## config.mk

```make
export PLATFORM = asap7
export DESIGN_NAME = rep3_serial_tx_flat
export DESIGN_NICKNAME = d
export VERILOG_FILES = /design/src/rtl/rep_code_pkg.sv /design/src/rtl/rep3_serial_tx_if.sv /design/src/rtl/rep3_serial_tx_chip_timer.sv /design/src/rtl/rep3_serial_tx.sv /design/src/flat_wrapper.sv
export SDC_FILE = /design/constraint.sdc
export NUM_CORES = 1
export LEC_CHECK = 0
export BUFFER_PORTS_ARGS = -buffer_cell BUFx2_ASAP7_75t_R
export CAP_MARGIN = 5
export CELL_PAD_IN_SITES_DETAIL_PLACEMENT = 0
export CELL_PAD_IN_SITES_GLOBAL_PLACEMENT = 2
export CORE_UTILIZATION = 35
export CORNER = BC
export CTS_BUF_LIST = BUFx16f_ASAP7_75t_R
export CTS_CLUSTER_DIAMETER = 5
export DETAILED_ROUTE_END_ITERATION = 16
export GPL_ROUTABILITY_DRIVEN = 0
export PLACE_DENSITY_LB_ADDON = 0.1
export SLEW_MARGIN = 15
export SYNTH_ARGS = -nofsm -noshare
export SYNTH_HDL_FRONTEND = slang
export SYNTH_SLANG_ARGS = --single-unit
```

## constraint.sdc

```tcl
# times in ps, capacitances in fF
create_clock -name CLK -period 200 [get_ports CLK]
set_clock_uncertainty 20 [all_clocks]
set_input_delay 40 -clock CLK [delete_from_list [all_inputs] [get_ports CLK]]
set_output_delay 40 -clock CLK [all_outputs]
set_load 5 [all_outputs]
```

## src/rtl/rep_code_pkg.sv

```systemverilog
// Shared definitions for the repetition-code serial link (transmit and receive sides).
//   tx_state_e  : transmitter frame state
//   Line*       : line levels for idle, start and stop chips
//   frame_len() : cycles from the first start chip to the end of the last stop chip
package rep_code_pkg;

  typedef enum logic [1:0] {
    StIdle,
    StStart,
    StData,
    StStop
  } tx_state_e;

  localparam logic LineIdle  = 1'b1;
  localparam logic LineStart = 1'b0;
  localparam logic LineStop  = 1'b1;

  function automatic int unsigned frame_len(input int unsigned data_w,
                                            input int unsigned rep,
                                            input int unsigned baud_div);
    return (data_w + 2) * rep * baud_div;
  endfunction

endpackage

```

## src/rtl/rep3_serial_tx_if.sv

```systemverilog
// Word handshake and serial line bundle for rep3_serial_tx.
//   DIN/DIN_VALID/DIN_READY : parallel word input handshake
//   TXD                     : serial chip stream (idle high)
//   BUSY                    : frame in progress
//   CHIP_STB                : pulse on the first clock of every chip
interface rep3_serial_tx_if #(
  parameter int unsigned DATA_W = 8
);
  logic [DATA_W-1:0] DIN;
  logic              DIN_VALID;
  logic              DIN_READY;
  logic              TXD;
  logic              BUSY;
  logic              CHIP_STB;

  modport master (
    output DIN, DIN_VALID,
    input  DIN_READY, TXD, BUSY, CHIP_STB
  );

  modport slave (
    input  DIN, DIN_VALID,
    output DIN_READY, TXD, BUSY, CHIP_STB
  );
endinterface

```

## src/rtl/rep3_serial_tx_chip_timer.sv

```systemverilog
// Chip timing for rep3_serial_tx: a divide counter (cycles per chip) feeding a repeat
// counter (chips per frame bit).
//   clk_i, rst_ni : clock, asynchronous active-low reset
//   clr_i         : synchronous clear of both counters (state change)
//   en_i          : count enable (frame in progress)
//   chip_stb_o    : first cycle of a chip
//   last_chip_o   : last cycle of the last chip of a frame bit (repeat counter wrap)
module rep3_serial_tx_chip_timer #(
  parameter int unsigned REP      = 3,
  parameter int unsigned BAUD_DIV = 4
) (
  input  logic clk_i,
  input  logic rst_ni,
  input  logic clr_i,
  input  logic en_i,
  output logic chip_stb_o,
  output logic last_chip_o
);

  localparam int unsigned DivW = (BAUD_DIV > 1) ? $clog2(BAUD_DIV) : 1;
  localparam int unsigned RepW = (REP > 1) ? $clog2(REP) : 1;
  localparam logic [DivW-1:0] DivMax = DivW'(BAUD_DIV - 1);
  localparam logic [RepW-1:0] RepMax = RepW'(REP - 1);

  logic [DivW-1:0] div_q, div_d;
  logic [RepW-1:0] rep_q, rep_d;
  logic            div_wrap;

  assign div_wrap    = (div_q == DivMax);
  assign chip_stb_o  = en_i & (div_q == '0);
  assign last_chip_o = en_i & div_wrap & (rep_q == RepMax);

  always_comb begin
    div_d = div_q;
    rep_d = rep_q;
    if (clr_i) begin
      div_d = '0;
      rep_d = '0;
    end else if (en_i) begin
      if (div_wrap) begin
        div_d = '0;
        rep_d = (rep_q == RepMax) ? '0 : rep_q + RepW'(1);
      end else begin
        div_d = div_q + DivW'(1);
      end
    end
  end

  always_ff @(posedge clk_i or negedge rst_ni) begin
    if (!rst_ni) begin
      div_q <= '0;
      rep_q <= '0;
    end else begin
      div_q <= div_d;
      rep_q <= rep_d;
    end
  end

endmodule

```

## src/rtl/rep3_serial_tx.sv

```systemverilog
// Repetition-code serial transmitter: frames a parallel word with start/stop bits and
// sends each frame bit as REP identical chips of BAUD_DIV cycles, LSB first.
//   CLK, RST_N : clock, asynchronous active-low reset
//   bus        : slave side of rep3_serial_tx_if (word handshake in, serial line out)
module rep3_serial_tx
  import rep_code_pkg::*;
#(
  parameter int unsigned DATA_W   = 8,
  parameter int unsigned REP      = 3,
  parameter int unsigned BAUD_DIV = 4
) (
  input  logic            CLK,
  input  logic            RST_N,
  rep3_serial_tx_if.slave bus
);

  if ((REP < 1) || ((REP % 2) == 0)) begin : g_bad_rep
    $error("rep3_serial_tx: REP must be odd and >= 1");
  end
  if (BAUD_DIV < 1) begin : g_bad_div
    $error("rep3_serial_tx: BAUD_DIV must be >= 1");
  end

  localparam int unsigned BitW = (DATA_W > 1) ? $clog2(DATA_W) : 1;
  localparam logic [BitW-1:0] BitMax = BitW'(DATA_W - 1);

  tx_state_e         state_q, state_d;
  logic [BitW-1:0]   bit_cnt_q, bit_cnt_d;
  logic [DATA_W-1:0] shreg_q, shreg_d;
  logic              txd_q, txd_d;
  logic              ready_q, ready_d;
  logic              accept;
  logic              clr;
  logic              chip_stb;
  logic              last_chip;

  rep3_serial_tx_chip_timer #(
    .REP      (REP),
    .BAUD_DIV (BAUD_DIV)
  ) u_chip_timer (
    .clk_i       (CLK),
    .rst_ni      (RST_N),
    .clr_i       (clr),
    .en_i        (bus.BUSY),
    .chip_stb_o  (chip_stb),
    .last_chip_o (last_chip)
  );

  assign accept = bus.DIN_VALID & ready_q;

  always_comb begin
    state_d   = state_q;
    bit_cnt_d = bit_cnt_q;
    shreg_d   = shreg_q;
    case (state_q)
      StIdle: begin
        if (accept) begin
          shreg_d = bus.DIN;
          state_d = StStart;
        end
      end
      StStart: begin
        if (last_chip) state_d = StData;
      end
      StData: begin
        if (last_chip) begin
          shreg_d = shreg_q >> 1;
          if (bit_cnt_q == BitMax) begin
            bit_cnt_d = '0;
            state_d   = StStop;
          end else begin
            bit_cnt_d = bit_cnt_q + BitW'(1);
          end
        end
      end
      StStop: begin
        if (last_chip) state_d = StIdle;
      end
      default: state_d = StIdle;
    endcase
  end

  // Line level and ready are computed from the next state so that TXD comes straight
  // from a flop yet lines up with the state it belongs to.
  always_comb begin
    clr     = (state_d != state_q);
    ready_d = (state_d == StIdle);
    txd_d   = LineIdle;
    case (state_d)
      StStart: txd_d = LineStart;
      StData:  txd_d = shreg_d[0];
      StStop:  txd_d = LineStop;
      default: txd_d = LineIdle;
    endcase
  end

  always_ff @(posedge CLK or negedge RST_N) begin
    if (!RST_N) begin
      state_q   <= StIdle;
      bit_cnt_q <= '0;
      shreg_q   <= '0;
      txd_q     <= LineIdle;
      ready_q   <= 1'b0;
    end else begin
      state_q   <= state_d;
      bit_cnt_q <= bit_cnt_d;
      shreg_q   <= shreg_d;
      txd_q     <= txd_d;
      ready_q   <= ready_d;
    end
  end

  assign bus.DIN_READY = ready_q;
  assign bus.TXD       = txd_q;
  assign bus.BUSY      = (state_q != StIdle);
  assign bus.CHIP_STB  = chip_stb;

endmodule

```

## src/flat_wrapper.sv

```systemverilog
// flat-port wrapper written by rule: the top's interface ports become plain ports
module rep3_serial_tx_flat import rep_code_pkg::*;
#(
  parameter int unsigned DATA_W   = 8,
  parameter int unsigned REP      = 3,
  parameter int unsigned BAUD_DIV = 4
)
  (CLK, RST_N, bus_DIN, bus_DIN_VALID, bus_DIN_READY, bus_TXD, bus_BUSY, bus_CHIP_STB);
  rep3_serial_tx_if #(.DATA_W(DATA_W)) bus_i ();
  input  logic CLK;
  input  logic RST_N;
  input wire logic [$bits(bus_i.DIN)-1:0] bus_DIN;
  input wire logic [$bits(bus_i.DIN_VALID)-1:0] bus_DIN_VALID;
  output wire logic [$bits(bus_i.DIN_READY)-1:0] bus_DIN_READY;
  output wire logic [$bits(bus_i.TXD)-1:0] bus_TXD;
  output wire logic [$bits(bus_i.BUSY)-1:0] bus_BUSY;
  output wire logic [$bits(bus_i.CHIP_STB)-1:0] bus_CHIP_STB;
  assign bus_i.DIN = bus_DIN;
  assign bus_i.DIN_VALID = bus_DIN_VALID;
  assign bus_DIN_READY = bus_i.DIN_READY;
  assign bus_TXD = bus_i.TXD;
  assign bus_BUSY = bus_i.BUSY;
  assign bus_CHIP_STB = bus_i.CHIP_STB;
  rep3_serial_tx #(.DATA_W(DATA_W), .REP(REP), .BAUD_DIV(BAUD_DIV)) u_core (.CLK(CLK), .RST_N(RST_N), .bus(bus_i));
endmodule
```

==> metrics <==
status finished with violations; failing checks hold timing; most used cell along the critical path BUFx3; Tot Pwr 293.5 µW; cell row count 23; Syn Area/Cell 0.1506 µm²; Area contributors post-synth DFFASRHQNx1, AO221x1, NOR2x1; full die area 72.11 µm²; Max Slew Vio Count 0; placed cell areas 18.47 µm²; CTS clk-pin slew, worst paths about 10 ps; most frequent cells after synthesis DFFASRHQNx1, INVx1, NOR2x1; Post-synth ARST share 100.0%; M3 WL 128 µm; Die X 8.492 µm; Die Ht 8.492 µm; Worst Setup End Kind output port; first-pass GRT wire length 437 µm; Syn-to-layout area delta 38.04%; Root Buffer BUFx16f; Routed Antenna Nets 0; CTS tree done; Setup-failing EPs final 0; Yosys top cell by area DFFASRHQNx1; global-route usage over all layers 5.016%; Inst Count DP 183; Iter 0 DRT Violations 15; Final Net Count 161; RSZ-0062 raised after global routing yes; routed length on M2 115 µm; layout cell share with drive strength beyond 1 33.56%; critical path type flip-flop to output port; max incr delay on CP 44 ps; Max VDD drop 7777 µV; drt drc 0; Synth Warn # 1; CTS Buf Count 3; Netlist Area Pre-Place 14.76 µm²; Startpoint Class flip-flop; Synth top area share between 40% and 50%; crit share post-route 99.44%; HPWL Detailed slightly above 200 µm; antenna cells 0; Reg area 7.203 µm²; most common cell in the netlist DFFASRHQNx1; Hold Slack -1.051 ps; total power divided by cell area 14410 nW/µm²; CP required 140 ps; routed length per instance ~1.4 µm; Yosys reg bits 19; CTS Hold Buffers Added 0; deepest clock path buffer count 2; Slew HR 80.54%; Synth cell types 30; Vias ~1100; H-Tree Depth 1; Buffers on Ports 14; final hold vios 1; Multi-input gate area 6.371 µm²; sequential-to-total area share from yosys stat 48.81%; Starting Density a little under two fifths; grt total ovfl 0; routed wire length on M4 18 µm; vias in the first global route 976; worst-skew pair later-pin latency 29 ps; CP max FO 3; hold crit path type primary input to async pin; Core ar. between 30 and 40 µm²; Vias/cell around 5.5; post-route cell area 20.37 µm²; Max Freq 5.028 GHz; max_cap viols 0; Synth Instances 98; ys flop type DFFASRHQNx1; Tightest Pin Transition between 60 and 70 ps; pin count of the biggest net entering global routing 20; Cell Count, Final, Fillers Out 195; WP data arrival around 140 ps; # IOs 15; DRT Pass-1 Iters 3; Final WS setup 1.118 ps; Clock Sinks 19; CP max stage cell DFFASRHQNx1; Post-Route WL 276 µm; # fillers roughly 220; Critical Path, Cell by Cell BUFx3 -> NAND2x2 -> AND3x1 -> BUFx3; min Tclk post-route 198.9 ps; DP Worst Slack -2.736 ps; Pleak 0.01187 µW
==> worst paths after layout <==
| path | cells past startpoint | from | endpoint | slack (ps) |
|---|---|---|---|---|
| max in group asynchronous | 1 | RST_N | u_core.bus.TXD | 130 |
| min reg2reg | 1 | u_core.bit_cnt_q[2] | u_core.bit_cnt_q[2] | 30 |
| min | 1 | RST_N | u_core.u_chip_timer.div_q[0] | -1 |
| max | 4 | u_core.state_q[1] | bus_CHIP_STB | 1 |
| min in group CLK | 2 | bus_DIN[7] | u_core.shreg_q[7] | 7 |
| max reg2reg | 6 | u_core.state_q[1] | u_core.bus.TXD | 2 |
==> where the power goes <==
| group | internal [µW] | switching, µW |
|---|---|---|
| logic | 3.48 | 7.75 |
| registers | 87.7 | 0 |
| clock network | 138 | 56.6 |
| total | 229 | 64.3 |
==> layer usage <==
layer / GRT usage (%) / up-vias / share of wire, %
M4: 1.668 / 12 / 6.5
M5: 1.812 / 0 / 4.7
M2: 11.81 / 594 / 42
M7: 0 / - / 0
M1: - / 418 / -
M3: 9.346 / 46 / 46
M6: 0 / 0 / 0
==> cell families (layout without fill, tap and decap cells) <==
group	after synthesis	count (layout)	share of synthesized area (%)
and+or+nand+nor	34	34	22.04
buffers and inverters	21	54	8.103
AOI/OAI and AO/OA	20	20	17.49
DFF	19	19	48.81
xor gates and xnor gates	3	3	3.261
other	1	19	0.2964
==> cell type report <==
cell class	instances	share of cell area (%)
Tap cell	46	6.586
Timing Repair Buffer	33	14.10
Sequential cell	19	35.36
Clock buffer	3	4.724
Clock inverter	1	0.2147
Multi-Input combinational cell	57	31.28
Inverter	17	3.651
Tie cell	19	4.080
==> cells in the final DEF, fill, tap and decap left out, types with 2 or more instances in the layout <==
master	n
NOR2x1	10
BUFx2	13
TIEHIx1	19
AO221x1	6
AND2x2	4
BUFx6f	3
OR5x1	2
BUFx16f	3
AND3x1	6
DFFASRHQNx1	19
INVx1	18
BUFx3	17
OR2x2	2
XOR2x2	2
OR4x1	3
AO21x1	6
==> through the flow <==
stage               util (%)  TNS, ps
floorplan                  -        0
global placement       46.29   -6.625
detailed placement     46.29   -14.16
CTS                    50.02  -0.5247
global route           51.04   -1.737
finish                 51.04        0
==> state kept, by name, summed over array words and instances, names as in the netlist <==
name and flops:
u_core.bit_cnt_q 3, u_core.bus.DIN_READY 1, u_core.bus.TXD 1, u_core.shreg_q 8
u_core.state_q 2, u_core.u_chip_timer.div_q 2, u_core.u_chip_timer.rep_q 2
==> timing repair <==
action                     in CTS  in global routing
setup buffers                   4                  4
pin swaps                       0                  2
setup endpoints to repair      11                  2
gates resized for setup         3                  0
==> worst max-delay path: cells and delay by family (launching register included) <==
family	cells	cell delay [ps]
buffers and inverters	2	35
DFF	1	44
and+or+nand+nor	2	30
No activity file was read; power rests on OpenSTA's default activity.
